==> config.mk <==
export PLATFORM = ihp-sg13g2
export DESIGN_NAME = f2h_sdram_arbiter
export DESIGN_NICKNAME = d
export VERILOG_FILES = /design/src/rtl/f2h_sdram_arbiter.sv
export SDC_FILE = /design/constraint.sdc
export NUM_CORES = 1
export LEC_CHECK = 0
export BUFFER_PORTS_ARGS = -buffer_cell sg13g2_buf_4
export CORE_AREA = 20 20 308 311
export DETAILED_ROUTE_END_ITERATION = 6
export DIE_AREA = 0 0 328 331
export PLACE_DENSITY = 0.47
export SLEW_MARGIN = 40
export SYNTH_ARGS = -nofsm -noshare
export SYNTH_HDL_FRONTEND = slang
export SYNTH_SLANG_ARGS = --single-unit
==> constraint.sdc <==
create_clock -name clk -period 4.7 [get_ports clk]
set_clock_uncertainty 0.05 [all_clocks]
set_input_delay 0.94 -clock clk [delete_from_list [all_inputs] [get_ports clk]]
set_output_delay 0.94 -clock clk [all_outputs]
set_load 0.005 [all_outputs]
==> src/rtl/f2h_sdram_arbiter.sv <==
`default_nettype none
// ============================================================================
// Module   : f2h_sdram_arbiter
// Purpose  : Shares one Avalon-MM burst read port (HPS f2h_sdram) between two
//            read masters. Master 0 (video fetch) has fixed priority. Master 1
//            is granted ahead of master 0 once it has waited STARVE_LIMIT
//            cycles. A small FIFO tracks accepted bursts so that returning
//            readdatavalid beats go to the master that issued each burst.
// Ports    : clk, rst                     - clock, sync active-high reset
//            m0_* / m1_*                  - requester-side Avalon read ports
//            s_*                          - f2h_sdram-side Avalon read port
//            protocol_err                 - sticky, burstcount==0 seen
//            stat_*                       - burst/starvation statistics
// Options  : F2H_ARB_STATS_EN             - enables the stat_* counters;
//                                           when undefined they read 0
// Revision : 1.0 - initial release
// ============================================================================
module f2h_sdram_arbiter #(
  parameter int ADDR_W          = 27,
  parameter int DATA_W          = 256,
  parameter int BURST_W         = 8,
  parameter int MAX_OUTSTANDING = 4,
  parameter int STARVE_LIMIT    = 64
) (
  input  logic               clk,
  input  logic               rst,
  input  logic [ADDR_W-1:0]  m0_address,
  input  logic [BURST_W-1:0] m0_burstcount,
  input  logic               m0_read,
  output logic               m0_waitrequest,
  output logic [DATA_W-1:0]  m0_readdata,
  output logic               m0_readdatavalid,
  input  logic [ADDR_W-1:0]  m1_address,
  input  logic [BURST_W-1:0] m1_burstcount,
  input  logic               m1_read,
  output logic               m1_waitrequest,
  output logic [DATA_W-1:0]  m1_readdata,
  output logic               m1_readdatavalid,
  output logic [ADDR_W-1:0]  s_address,
  output logic [BURST_W-1:0] s_burstcount,
  output logic               s_read,
  input  logic               s_waitrequest,
  input  logic [DATA_W-1:0]  s_readdata,
  input  logic               s_readdatavalid,
  output logic               protocol_err,
  output logic [31:0]        stat_m0_bursts,
  output logic [31:0]        stat_m1_bursts,
  output logic [15:0]        stat_starve_grants
);

  localparam int         PTR_W      = $clog2(MAX_OUTSTANDING);
  localparam int         CNT_W      = PTR_W + 1;
  localparam logic [7:0] STARVE_MAX = 8'(STARVE_LIMIT);

  typedef enum logic [0:0] {ARB = 1'b0, CMD = 1'b1} state_t;

  state_t             state_q, state_d;
  logic               grant_id_q, grant_id_d;
  logic [PTR_W-1:0]   wr_ptr_q, wr_ptr_d, rd_ptr_q, rd_ptr_d;
  logic [CNT_W-1:0]   count_q, count_d;
  logic [BURST_W-1:0] beat_q, beat_d;
  logic [7:0]         starve_q, starve_d;
  logic               protocol_err_q, protocol_err_d;

  logic               fifo_owner_q [MAX_OUTSTANDING];
  logic [BURST_W-1:0] fifo_len_q   [MAX_OUTSTANDING];

  logic m0_elig, m1_elig, fifo_empty, fifo_room, starve_hit;
  logic in_cmd, sel_read, accept, beat_valid, pop, arb_grant;

  assign m0_elig    = m0_read & (m0_burstcount != '0);
  assign m1_elig    = m1_read & (m1_burstcount != '0);
  assign fifo_empty = (count_q == '0);
  // Registered occupancy only: a pop in this same cycle does not open a slot.
  assign fifo_room  = (count_q < CNT_W'(MAX_OUTSTANDING));
  assign starve_hit = m1_elig & (starve_q == STARVE_MAX);
  assign arb_grant  = (state_q == ARB) & fifo_room & (m0_elig | m1_elig);

  // Command phase: the granted master drives the slave port directly.
  assign in_cmd       = ~rst & (state_q == CMD);
  assign sel_read     = grant_id_q ? m1_read : m0_read;
  assign s_read       = in_cmd & sel_read;
  assign s_address    = grant_id_q ? m1_address : m0_address;
  assign s_burstcount = grant_id_q ? m1_burstcount : m0_burstcount;
  assign accept       = s_read & ~s_waitrequest;

  assign m0_waitrequest = ~(in_cmd & ~grant_id_q) | s_waitrequest;
  assign m1_waitrequest = ~(in_cmd &  grant_id_q) | s_waitrequest;

  // Response routing: the FIFO head owns every beat until its length is used.
  assign m0_readdata      = s_readdata;
  assign m1_readdata      = s_readdata;
  assign beat_valid       = ~rst & s_readdatavalid & ~fifo_empty;
  assign m0_readdatavalid = beat_valid & ~fifo_owner_q[rd_ptr_q];
  assign m1_readdatavalid = beat_valid &  fifo_owner_q[rd_ptr_q];
  assign pop              = beat_valid &
                            (beat_q == fifo_len_q[rd_ptr_q] - BURST_W'(1));
  assign protocol_err     = protocol_err_q;

  always_comb begin
    state_d        = state_q;
    grant_id_d     = grant_id_q;
    wr_ptr_d       = wr_ptr_q;
    rd_ptr_d       = rd_ptr_q;
    count_d        = count_q;
    beat_d         = beat_q;
    starve_d       = starve_q;
    protocol_err_d = protocol_err_q |
                     (m0_read & (m0_burstcount == '0)) |
                     (m1_read & (m1_burstcount == '0));

    case (state_q)
      ARB: if (arb_grant) begin
        state_d    = CMD;
        grant_id_d = starve_hit | ~m0_elig;
      end
      CMD: if (accept || !sel_read) state_d = ARB;  // dropped read: no push
      default: state_d = ARB;
    endcase

    if (accept) wr_ptr_d = wr_ptr_q + PTR_W'(1);
    if (pop)    rd_ptr_d = rd_ptr_q + PTR_W'(1);
    case ({accept, pop})
      2'b10:   count_d = count_q + CNT_W'(1);
      2'b01:   count_d = count_q - CNT_W'(1);
      default: count_d = count_q;
    endcase

    if (pop)             beat_d = '0;
    else if (beat_valid) beat_d = beat_q + BURST_W'(1);

    // Waiting time of master 1; frozen while it holds the grant.
    if (!m1_read)                           starve_d = '0;
    else if (accept && grant_id_q)          starve_d = '0;
    else if (!(in_cmd && grant_id_q) && starve_q != STARVE_MAX)
                                            starve_d = starve_q + 8'd1;
  end

  always_ff @(posedge clk) begin
    if (rst) begin
      state_q        <= ARB;
      grant_id_q     <= 1'b0;
      wr_ptr_q       <= '0;
      rd_ptr_q       <= '0;
      count_q        <= '0;
      beat_q         <= '0;
      starve_q       <= '0;
      protocol_err_q <= 1'b0;
    end else begin
      state_q        <= state_d;
      grant_id_q     <= grant_id_d;
      wr_ptr_q       <= wr_ptr_d;
      rd_ptr_q       <= rd_ptr_d;
      count_q        <= count_d;
      beat_q         <= beat_d;
      starve_q       <= starve_d;
      protocol_err_q <= protocol_err_d;
    end
  end

  // Burst-tracking storage; contents are qualified by count_q.
  always_ff @(posedge clk) begin
    if (accept) begin
      fifo_owner_q[wr_ptr_q] <= grant_id_q;
      fifo_len_q[wr_ptr_q]   <= s_burstcount;
    end
  end

`ifdef F2H_ARB_STATS_EN
  logic [31:0] stat_m0_q, stat_m0_d, stat_m1_q, stat_m1_d;
  logic [15:0] stat_sg_q, stat_sg_d;

  always_comb begin
    stat_m0_d = stat_m0_q + 32'(accept & ~grant_id_q);
    stat_m1_d = stat_m1_q + 32'(accept &  grant_id_q);
    // Counted only when the guard actually overrides an eligible master 0.
    stat_sg_d = stat_sg_q + 16'(arb_grant & starve_hit & m0_elig);
  end

  always_ff @(posedge clk) begin
    if (rst) begin
      stat_m0_q <= '0;
      stat_m1_q <= '0;
      stat_sg_q <= '0;
    end else begin
      stat_m0_q <= stat_m0_d;
      stat_m1_q <= stat_m1_d;
      stat_sg_q <= stat_sg_d;
    end
  end

  assign stat_m0_bursts     = stat_m0_q;
  assign stat_m1_bursts     = stat_m1_q;
  assign stat_starve_grants = stat_sg_q;
`else
  assign stat_m0_bursts     = '0;
  assign stat_m1_bursts     = '0;
  assign stat_starve_grants = '0;
`endif

endmodule
`default_nettype wire

Yosys cells after proc, flatten, opt, wreduce, memory -nomap -nowiden
Memory sizes are Yosys's and may differ from the RTL's. A register that Yosys moved wholly into a read port is not among the register bits. Index checks and enable logic that the tools add are counted.

Register bits after elaboration: 26. Bits in latches: 0. Bits in writable memories: 36. ROM bits: 0. Input bits: 332. Output and inout bits: 633. Memories: 2.

Add/sub/neg operators: 7. $mul: 0. Divide/modulo/power cells: 0. Order comparisons: 1. Equality and inequality tests: 5. Shift operators: 0. Multiplexer cells: 13. Bitwise operators: 33. Reductions and logical operators: 15.

Memory list: fifo_len_q (words 4, bits a word 8, rd ports 1, clocked after Yosys merged registers in 1, write ports 1, line 66) `logic [BURST_W-1:0] fifo_len_q [MAX_OUTSTANDING];`; fifo_owner_q (words 4, bits a word 1, rd ports 1, clocked after Yosys merged registers in 1, write ports 1, line 65) `logic fifo_owner_q [MAX_OUTSTANDING];`.

Operator list (number): two-way mux 27 bit (1); AND 1 bit (17); adder 8 x 1 -> 8 bit, second input constant (2); logical NOT 8 bit (2); nonzero test 8 bit (2); inverter 1 bit (10); equality test 8 x 7 -> 1 bit, second input constant (1); equality test 8 bit (1); two-way mux 2 bit (4); two-way mux 8 bit (1); != test 8 x 7 -> 1 bit, second input constant (1); subtractor 8 x 1 -> 8 bit, second input constant (1); bitwise OR 1 bit (6); one-hot mux 3 bit (2 select lines) (1); two-way mux 1 bit (5); adder 2 x 1 -> 2 bit, second input constant (2); adder 3 x 1 -> 3 bit, second input constant (1); logical AND 1 bit (3); logical NOT 3 bit (1); less-than comparator 3 bit, second input constant (1); OR reduction 3 bit (1); subtractor 3 x 1 -> 3 bit, second input constant (1); equality test 2 x 1 -> 1 bit, second input constant (1); equality test 2 bit, second input constant (1); other kinds (6) (7).

Depth between registers and ports, before layout
Gate-level depths: netlist of run 1.

Depth after elaboration: 7. Mapped depth: 9. Depth with buffers taken out: 7.

Worst setup path after synthesis of run 1
Ideal clock, no wire load.

Path type: in2out. Start point: input rst. End point: output m1_waitrequest. Arrival: 1.435 ns. Data required time: 3.710 ns. Path slack: 2.275 ns. Stages: 4. Path through: buf_1 -> nor2b_1 -> nor2b_1 -> nand2_1.

Longest elaborated chain between the ends: 5.

RTL lines: from (decl) (line 26) `input logic rst,`; inverter 1 bit (line 80) `assign in_cmd = ~rst & (state_q == CMD);`; AND 1 bit (line 80); AND 1 bit (line 88) `assign m1_waitrequest = ~(in_cmd & grant_id_q) | s_waitrequest;`; inverter 1 bit (line 88); bitwise OR 1 bit (line 88); to (decl) (line 36) `output logic m1_waitrequest,`.

No other way between the ends.

Worst setup path in the final report of run 1
Start point: register grant_id_q. End point: output s_address[19].

Longest elaborated chain between the ends: 1.

RTL lines: from (decl) (line 58) `logic grant_id_q, grant_id_d;`; from (signal assigned) (line 151) `grant_id_q <= grant_id_d;`; two-way mux 27 bit (line 83) `assign s_address = grant_id_q ? m1_address : m0_address;`; to (decl) (line 39) `output logic [ADDR_W-1:0] s_address,`.

No other way between the ends.

==> metrics.csv, run 1 <==
metric,value,unit
outcome,"complete, but fails checks",
failing checks,fanout limit,
vias in the first global route,4339,
Yosys Warn Count,1,
post-CTS setup buffers,0,
"Seq/Total Area, Yosys",0.282,
Leakage,4570,nW
largest net degree at the start of global routing,17,
grt peak-use layer,Metal2,
CP Capture Type,primary output,
period utilization,0.571,
"top cells by area, synth","buf_1 40%, dfrbpq_1 28%, mux2_1 12%",
Metal4 Use GR,0.0210,
pwr/cell area,173,nW/µm²
Metal2 Resource Use GR,0.0908,
total CTS buffers,17,
max-slew violation count,0,
Peak VDD IR,2330,µV
first-pass GRT wire length,50.6,mm
clk buf depth,2,
"Primary FF master, synth",dfrbpq_1,
placed inst area,9420,µm²
largest family of logic cells by synthesized area,buffers and inverters,
max frequency,373,MHz
Post-route DRC,0,
drt initial violations,183,
max cap viols,0,
Initial Utilization,0.135,
antenna fix cells,0,
leading cell types by count after synthesis,"607 x buf_1, 75 x mux2_1, 64 x dfrbpq_1, 20 x nand2_1",
initial antenna violation count,0,
Clock transition at path regs,0.02,ns
H-tree Lvls,4,
number of fillers in the final layout,6122,
Core Region,82600,µm²
Total Wirelength,40.4,mm
"Avg Cell Area, Syn",11.9,µm²
drt pass-1 iters,4,
ANT nets after route,0,
Num Clock Sinks,64,
port bufs,116,
setup ws final,2.02,ns
max-fanout violation count,1,
worst slew pin tran,0.437,ns
simple logic cell fraction of the synthesized area,0.102,
leading area contributor after synthesis,buf_1,
die area,109000,µm²
share of cells above drive strength 1,0.239,
IO Count,965,
Nets,944,
worst skew pair latency,0.21,ns
cts-stage hold buffer count,0,
DPL Wire Length,35.5,mm
Setup Total Neg Slack,0,ns
Tapcells,0,
Die W,328,µm
Avg Vias per Cell,6.35,
CTS tree,done,
Final Hold Fails,0,
number of synthesized register bits,64,
area of the multi-input gates,3380,µm²
Compound-Gate Fraction of Synth Area,0.0202,
Mapped Cells,935,
Cells after DPL,593,
XOR/XNOR share of the synthesized area,0.0287,
post-CTS sizing,0,
power consumption,1.76,mW
mux cell area share after synthesis,0.153,
"Distinct cells, synth",38,
Die Span Y,331,µm
Worst Path Required,3.71,ns
Routed WL per cell,66.2,µm
Overflow after GRT,0,
Seq. cell area,3140,µm²
critical path peak fanout,8,
Layout area overhead,-8.50,%
min-delay worst type,flip-flop to flip-flop,
row count,76,
Final Cell Area,10200,µm²
cell area after synthesis,11100,µm²
CP Launch Type,flip-flop,
"Cell Count, Final, Fillers Out",610,
Rel. slew slack,0.826,
Post-Place Worst Slack,2.01,ns
"Setup violations, final",0,
via count,3875,
most numerous cell in the Yosys netlist,buf_1,
RSZ-0062 raised after global routing,no,
gp weighted congestion,0.569,
Metal3 usage,0.0762,
Crit Path Class,flip-flop to primary output,
GRT Overall Usage,0.0465,
Yosys top cell area share,0.396,
CTS root buf,buf_16,
"Min Clock Period, post-route",2.68,ns
Worst EP arrival,1.69,ns
[worst paths after layout]
| check | from | end | slack (ns) | cells past startpoint |
|---|---|---|---|---|
| worst max-delay path | grant_id_q | s_address[19] | 2.02 | 6 |
| worst min register to register | protocol_err | protocol_err | 0.26 | 2 |
| worst min-delay path | protocol_err | protocol_err | 0.26 | 2 |
| worst max register to register | flip-flop | rd_ptr_q[1] | 2.31 | 8 |
[per-layer routing]
metal / wire length (µm) / up-vias
Metal5: 331 / -
Metal4: 3770 / 10
Metal3: 17800 / 261
Metal2: 18400 / 1924
Metal1: - / 1680
[where the power goes]
part           internal (mW)  switching [mW]
clock network          0.520           0.194
logic                  0.133           0.122
registers              0.781          0.0104
total                   1.43           0.326
[registers in the layout, summed over array words and instances, names as in the netlist, named ones only]
register	cells
protocol_err	1
grant_id_q	1
state_q	1
starve_q	8
beat_q	8
fifo_owner_q	4
wr_ptr_q	2
count_q	3
rd_ptr_q	2
fifo_len_q	32
[critical path, cell delays in order, from the launching register on]
cell,delay (ns)
dfrbpq_1,0.24
buf_1,0.20
buf_2,0.21
buf_1,0.25
buf_1,0.27
mux2_1,0.22
buf_4,0.09
[kinds of logic (layout without fill, tap and decap cells)]
family                    count (synthesis)  in the layout
muxes                                    84             84
other                                     2            144
DFF                                      64             64
and+or+nand+nor                         115            115
xor gates and xnor gates                 22             22
AOI/OAI and AO/OA                        22             22
buffers and inverters                   626            159
[cell usage in the layout, fill, tap and decap left out, drive strengths merged, types with 8 or more instances in the layout]
| cell | netlist | routed |
|---|---|---|
| a21oi | 10 | 10 |
| buf | 615 | 148 |
| dfrbpq | 64 | 64 |
| inv | 11 | 11 |
| mux2 | 75 | 75 |
| mux4 | 9 | 9 |
| nand2 | 20 | 20 |
| nand3 | 8 | 8 |
| nor2 | 18 | 18 |
| nor3 | 17 | 17 |
| nor4 | 9 | 9 |
| tiehi | 1 | 64 |
| tielo | 1 | 80 |
| xnor2 | 10 | 10 |
| xor2 | 12 | 12 |
[through the flow]
step            util  hold WS [ns]
6_report       0.123         0.263
3_5_place_dp   0.114         0.256
3_3_place_gp   0.114         0.257
2_1_floorplan      -         0.241
4_1_cts        0.123         0.265
5_1_grt        0.123         0.270
[layout make-up]
cell class,instances,share of cell area
clock buffers,17,0.0757
inverters,11,0.00588
multi-input cells,243,0.332
flip-flops and latches,64,0.308
tie cells,144,0.103
repair buffers,131,0.176
(Power assumes the default switching activity.)
==> inputs of run 2 (changes only) <==
--- a/config.mk
+++ b/config.mk
@@ -6,10 +6,10 @@
 export NUM_CORES = 1
 export LEC_CHECK = 0
 export BUFFER_PORTS_ARGS = -buffer_cell sg13g2_buf_4
-export CORE_AREA = 20 20 308 311
+export CORE_AREA = 20 20 312 315
 export DETAILED_ROUTE_END_ITERATION = 6
-export DIE_AREA = 0 0 328 331
-export PLACE_DENSITY = 0.47
+export DIE_AREA = 0 0 332 335
+export PLACE_DENSITY = 0.46
 export SLEW_MARGIN = 40
 export SYNTH_ARGS = -nofsm -noshare
 export SYNTH_HDL_FRONTEND = slang
==> constraint.sdc (replaced) <==
create_clock -name clk -period 2.6 [get_ports clk]
set_clock_uncertainty 0.05 [all_clocks]
set_input_delay 0.52 -clock clk [delete_from_list [all_inputs] [get_ports clk]]
set_output_delay 0.52 -clock clk [all_outputs]
set_load 0.005 [all_outputs]
==> metrics.csv, run 2 (synthesis gave the netlist of run 1 again) <==
metric,value,unit,change
worst skew pair latency,0.22,ns,about the same
port bufs,116,,unchanged
post-CTS sizing,0,,unchanged
placed inst area,9420,µm²,about the same
Overflow after GRT,0,,unchanged
"Setup violations, final",0,,unchanged
Post-route DRC,0,,unchanged
DPL Wire Length,24.4,mm,-31%
max-slew violation count,0,,unchanged
largest net degree at the start of global routing,17,,unchanged
pwr/cell area,313,nW/µm²,+81%
max frequency,475,MHz,
worst slew pin tran,0.438,ns,+0.00105 ns
worst hold slack,0.264,ns,+0.00174 ns
row count,77,,+1.3%
"Cell Count, Final, Fillers Out",610,,unchanged
critical path peak fanout,6,,-2
CP Capture Type,flip-flop,,
Final Hold Fails,0,,unchanged
"commonest non-fill, non-tap cell in the layout",buf_4,,
setup ws final,0.495,ns,-1.52 ns
Crit Path Class,flip-flop to flip-flop,,
drt pass-1 iters,4,,unchanged
failing checks,fanout limit,,
Die Span Y,335,µm,+1.2%
ANT nets after route,0,,unchanged
Avg Vias per Cell,5.99,,-5.7%
gp weighted congestion,0.557,,-2.2%
Final Cell Area,10200,µm²,about the same
power consumption,3.19,mW,+81%
Die W,332,µm,+1.2%
RSZ-0062 raised after global routing,no,,
Worst EP arrival,2.15,ns,+0.46 ns
GRT Overall Usage,0.0318,,-0.0147
Flop pwr share,0.450,,+0.002
H-tree Lvls,4,,unchanged
Worst Path Buf+Inv,1,,-4
Total Wirelength,28.3,mm,-30%
Worst Path Required,2.65,ns,-1.06 ns
CP Cell Sequence,"buf_1, mux4_1, xor2_1, or4_2, nand4_1, nand3_1, nor3_2, mux2_1",,
Clock transition at path regs,0.02,ns,about the same
Largest regs,"fifo_len_q: 32 flops, beat_q: 8 flops, starve_q: 8 flops",,
Nets,944,,unchanged
final core occ,0.120,,-0.00343
initial antenna violation count,0,,unchanged
Sw Share,0.185,,+0.000503
clk buf depth,2,,unchanged
via count,3653,,-5.7%
IO Count,965,,unchanged
cell family with most CP delay,simple AND/OR/NAND/NOR gates,,
Core Region,84900,µm²,+2.8%
drt initial violations,162,,-11%
Comb power frac,0.141,,-0.003
largest register by flop count,fifo_len_q,,
max reg flops,32,,unchanged
outcome,"complete, but fails checks",,
Tapcells,0,,unchanged
Setup Total Neg Slack,0,ns,unchanged
Initial Utilization,0.131,,-0.00372
Peak VDD IR,1680,µV,-28%
CTS root buf,buf_16,,
cts-stage hold buffer count,0,,unchanged
Cells after DPL,593,,unchanged
net switching power,0.591,mW,+81%
post-CTS setup buffers,0,,unchanged
Post-Place Worst Slack,0.478,ns,-1.53 ns
crit-path max cell delay,0.35,ns,+0.08 ns
vias in the first global route,4056,,-6.5%
max cap viols,0,,unchanged
min-delay worst type,flip-flop to flip-flop,,
number of fillers in the final layout,6327,,+3.3%
share of cells above drive strength 1,0.238,,-0.00164
period utilization,0.810,,
antenna fix cells,0,,unchanged
Layout area overhead,-8.52,%,about the same
total CTS buffers,17,,unchanged
max-fanout violation count,1,,unchanged
"Min Clock Period, post-route",2.10,ns,
CP Launch Type,flip-flop,,
first-pass GRT wire length,37.2,mm,-26%
die area,111000,µm²,+2.4%
most frequent cells in the layout,"116 x buf_4, 80 x tielo, 75 x mux2_1",,
Pint,2.59,mW,+81%
Leakage,4710,nW,+3.1%
Hold Startpoint,fifo_len_q[0][7],,
CTS tree,done,,
Routed WL per cell,46.4,µm,-30%
Rel. slew slack,0.825,,about the same
Num Clock Sinks,64,,unchanged
Clock Power Share,0.409,,+0.002
slowest CP cell,dfrbpq_1,,
## run 2: cell types whose count changed in the layout (fill, tap and decap cells not counted)
cell / previous run / this run
buf_1: 14 / 15
buf_2: 1 / 0
## run 2: per-layer routing
layer | wire [µm] | global-route usage | share of wire | up-vias
Metal5 | 851 | 0.00360 | 0.030 | -
Metal4 | 746 | 0.00311 | 0.026 | 20
Metal3 | 13800 | 0.0574 | 0.49 | 144
Metal2 | 13000 | 0.0631 | 0.46 | 1816
Metal1 | - | - | - | 1673
## run 2: final cells by class
cell class              count  area, µm²  area share
inverters                  11       59.9     0.00588
multi-input cells         243       3380       0.332
tie cells                 144       1050       0.103
flip-flops and latches     64       3140       0.308
clock buffers              17        771      0.0757
repair buffers            131       1790       0.176
## run 2: worst paths after layout
kind | endpoint | depth (start not counted) | slack (ns)
setup / recovery | rd_ptr_q[1] | 8 | 0.50
hold / removal | fifo_len_q[0][7] | 1 | 0.26
setup reg to reg | rd_ptr_q[1] | 8 | 0.50
hold reg to reg | fifo_len_q[0][7] | 1 | 0.26
## run 2: power by group through the flow
stage	clock, mW	combinational (mW)	sequential [mW]
detailed placement	0	0.448	1.44
global route	1.37	0.498	1.44
finish	1.30	0.450	1.43
floorplan	0	0.489	1.43
global placement	0	0.445	1.44
CTS	1.32	0.450	1.43
==> inputs of run 3 (changes only) <==
--- a/config.mk
+++ b/config.mk
@@ -5,6 +5,7 @@
 export SDC_FILE = /design/constraint.sdc
 export NUM_CORES = 1
 export LEC_CHECK = 0
+export ABC_AREA = 1
 export BUFFER_PORTS_ARGS = -buffer_cell sg13g2_buf_4
 export CORE_AREA = 20 20 312 315
 export DETAILED_ROUTE_END_ITERATION = 6
==> constraint.sdc (replaced) <==
create_clock -name clk -period 2 [get_ports clk]
set_clock_uncertainty 0.05 [all_clocks]
set_input_delay 0.4 -clock clk [delete_from_list [all_inputs] [get_ports clk]]
set_output_delay 0.4 -clock clk [all_outputs]
set_load 0.005 [all_outputs]
==> metrics.csv, run 3 <==
metric,value,unit,change
port bufs,116,,unchanged
leading area contributor after synthesis,buf_1,,
antenna fix cells,0,,unchanged
max frequency,540,MHz,
most numerous cell in the Yosys netlist,buf_1,,
net switching power,0.839,mW,+42%
"commonest non-fill, non-tap cell in the layout",buf_4,,
max-fanout violation count,1,,unchanged
outcome,"complete, but fails checks",,
number of fillers in the final layout,6359,,+0.51%
Mapped Cells,1061,,+13%
first-pass GRT wire length,37.3,mm,+0.23%
slowest CP cell,dfrbpq_1,,
clk buf depth,2,,unchanged
Flop pwr share,0.443,,-0.007
Pint,3.41,mW,+32%
Critical Path Start,grant_id_q,,
largest net degree at the start of global routing,17,,unchanged
largest register by flop count,fifo_len_q,,
initial antenna violation count,0,,unchanged
period utilization,0.927,,
Worst R2R Setup Slack,0.18,ns,-0.32 ns
Overflow after GRT,0,,unchanged
Worst Path Buf+Inv,5,,+4
worst skew pair latency,0.21,ns,about the same
GRT Overall Usage,0.0311,,-0.000694
Tapcells,0,,unchanged
Largest regs,"fifo_len_q: 32 flops, beat_q: 8 flops, starve_q: 8 flops",,
worst r2r dst,count_q[2],,
via count,4272,,+17%
max cap viols,0,,unchanged
drt pass-1 iters,4,,unchanged
"Primary FF master, synth",dfrbpq_1,,
number of synthesized register bits,64,,unchanged
Post-route DRC,0,,unchanged
Initial Utilization,0.131,,about the same
"Min Clock Period, post-route",1.85,ns,
Num Clock Sinks,64,,unchanged
critical path peak fanout,8,,+2
failing checks,fanout limit,,
Yosys top cell area share,0.394,,-0.00163
ANT nets after route,0,,unchanged
Die Span Y,335,µm,unchanged
die area,111000,µm²,unchanged
IO Count,965,,unchanged
CP Cell Sequence,"buf_1, buf_1, buf_1, buf_2, mux2_1, buf_4",,
max-slew violation count,0,,unchanged
"Setup violations, final",0,,unchanged
Rel. slew slack,0.863,,+0.0372
worst hold slack,0.233,ns,-0.0314 ns
Metal2 WL,13.3,mm,+2.9%
Core Region,84900,µm²,unchanged
cell area after synthesis,11100,µm²,about the same
RSZ-0062 raised after global routing,yes,,
Clock transition at path regs,0.02,ns,about the same
min-delay worst type,flip-flop to flip-flop,,
share of cells above drive strength 1,0.222,,-0.0158
Yosys Warn Count,1,,unchanged
worst slew pin tran,0.345,ns,-0.0933 ns
max reg flops,32,,unchanged
"top cells by area, synth","buf_1 39%, dfrbpq_1 28%, mux2_1 5.4%",,
Worst EP arrival,1.40,ns,-0.75 ns
"Distinct cells, synth",31,,-18%
path length in cells of the critical path,6,,-2
Routed WL per cell,35.9,µm,-23%
CP Launch Type,flip-flop,,
Sw Share,0.197,,+0.0120
routed wl Metal3,13.2,mm,-4.3%
Total Wirelength,27.5,mm,-2.9%
Die W,332,µm,unchanged
gp weighted congestion,0.501,,-9.9%
Setup crit end,s_address[5],,
total CTS buffers,17,,unchanged
Crit Path Class,flip-flop to primary output,,
vias in the first global route,4513,,+11%
DPL Wire Length,23.9,mm,-1.9%
Comb power frac,0.161,,+0.020
Metal4 wire length,621,µm,-17%
"most used cell, CP",buf_1,,
Layout area overhead,-5.89,%,
most frequent cells in the layout,"117 x buf_4, 80 x tielo, 76 x nand2_1",,
H-tree Lvls,4,,unchanged
"Avg Cell Area, Syn",10.5,µm²,-12%
Avg Vias per Cell,5.58,,-6.9%
CP Capture Type,primary output,,
cell family with most CP delay,buffers and inverters,,
Leakage,4690,nW,-0.45%
crit-path max cell delay,0.23,ns,-0.12 ns
Final Hold Fails,0,,unchanged
"Seq/Total Area, Yosys",0.282,,about the same
drt initial violations,226,,+40%
leading cell types by count after synthesis,"604 x buf_1, 80 x nand2_1, 64 x dfrbpq_1, 51 x inv_1, 51 x nor2_1",,
Hold Startpoint,starve_q[7],,
pwr/cell area,406,nW/µm²,+30%
R2R cell count,16,,+8
Final Cell Area,10500,µm²,+2.8%
placed inst area,9610,µm²,+2.0%
row count,77,,unchanged
CTS tree,done,,
Clock Power Share,0.396,,-0.013
CTS root buf,buf_16,,
Peak VDD IR,5070,µV,+200%
Nets,1100,,+17%
Worst Path Required,1.55,ns,-1.10 ns
run 3: power groups by stage:
stage               Sequential (mW)  Combinational, mW  Clock (mW)
global placement               1.90              0.658           0
finish                         1.88              0.684        1.69
floorplan                      1.88              0.648           0
detailed placement             1.90              0.665           0
global route                   1.89              0.776        1.77
CTS                            1.89              0.668        1.71
run 3: per-layer routing:
| layer | vias up | GRT usage | share of wire |
|---|---|---|---|
| Metal5 | - | 0.00156 | 0.013 |
| Metal4 | 10 | 0.00295 | 0.023 |
| Metal3 | 159 | 0.0564 | 0.48 |
| Metal2 | 2056 | 0.0640 | 0.49 |
| Metal1 | 2047 | - | - |
run 3: worst register-to-register path, stage delays in order (launching register included):
cell,delay [ns]
dfrbpq_2,0.19
buf_8,0.09
inv_8,0.03
nand2_2,0.03
nand3_1,0.12
nand2_2,0.07
nand3_1,0.19
nor2_2,0.15
nand3_1,0.14
nand3_1,0.09
nand2_2,0.06
nor2_2,0.11
nand2_2,0.12
nand3_1,0.07
nand2_1,0.06
nand2_1,0.04
nor2b_2,0.10
run 3: worst min-delay path by stage:
| stage | slack (ns) | cells past startpoint | end |
|---|---|---|---|
| after detailed placement | 0.23 | 1 | starve_q[7] |
| after CTS | 0.24 | 1 | starve_q[7] |
| final | 0.23 | 1 | starve_q[7] |
| after floorplan | 0.21 | 1 | starve_q[7] |
| after global routing | 0.25 | 1 | starve_q[7] |
| after global placement | 0.23 | 1 | starve_q[7] |
run 3: stage by stage:
stage          total power, mW  TNS [ns]  worst slack (ns)  utilization  instances
3_5_place_dp              2.56         0             0.105        0.113        744
6_report                  4.25         0             0.147        0.123        766
2_1_floorplan             2.53         0             0.357            -       1203
4_1_cts                   4.27         0            0.0572        0.122        761
3_3_place_gp              2.56         0             0.150        0.113        744
5_1_grt                   4.44  -0.00850          -0.00850        0.123        766
run 3: what timing repair did:
item	4_1_cts	5_1_grt
setup buffers	0	5
endpoints found under the setup margin	0	23
hold buffers	0	0
gates resized for setup	0	11
run 3: cells by family (layout without fill, tap and decap cells):
| logic type | after synthesis | count (layout) | share of synthesized area |
|---|---|---|---|
| compound gates | 70 | 70 | 0.0582 |
| xor+xnor | 4 | 4 | 0.00522 |
| buf+inv | 662 | 225 | 0.432 |
| flops | 64 | 64 | 0.282 |
| mux | 33 | 33 | 0.0538 |
| other cells | 2 | 144 | 0.00130 |
| simple gates | 226 | 226 | 0.168 |
run 3: layout make-up:
| type | instances | area, µm² | area share |
|---|---|---|---|
| Timing Repair Buffer | 155 | 2020 | 0.193 |
| Sequential cell | 64 | 3140 | 0.300 |
| Tie cell | 144 | 1050 | 0.0998 |
| Clock buffer | 17 | 771 | 0.0736 |
| Inverter | 53 | 307 | 0.0293 |
| Multi-Input combinational cell | 333 | 3190 | 0.305 |
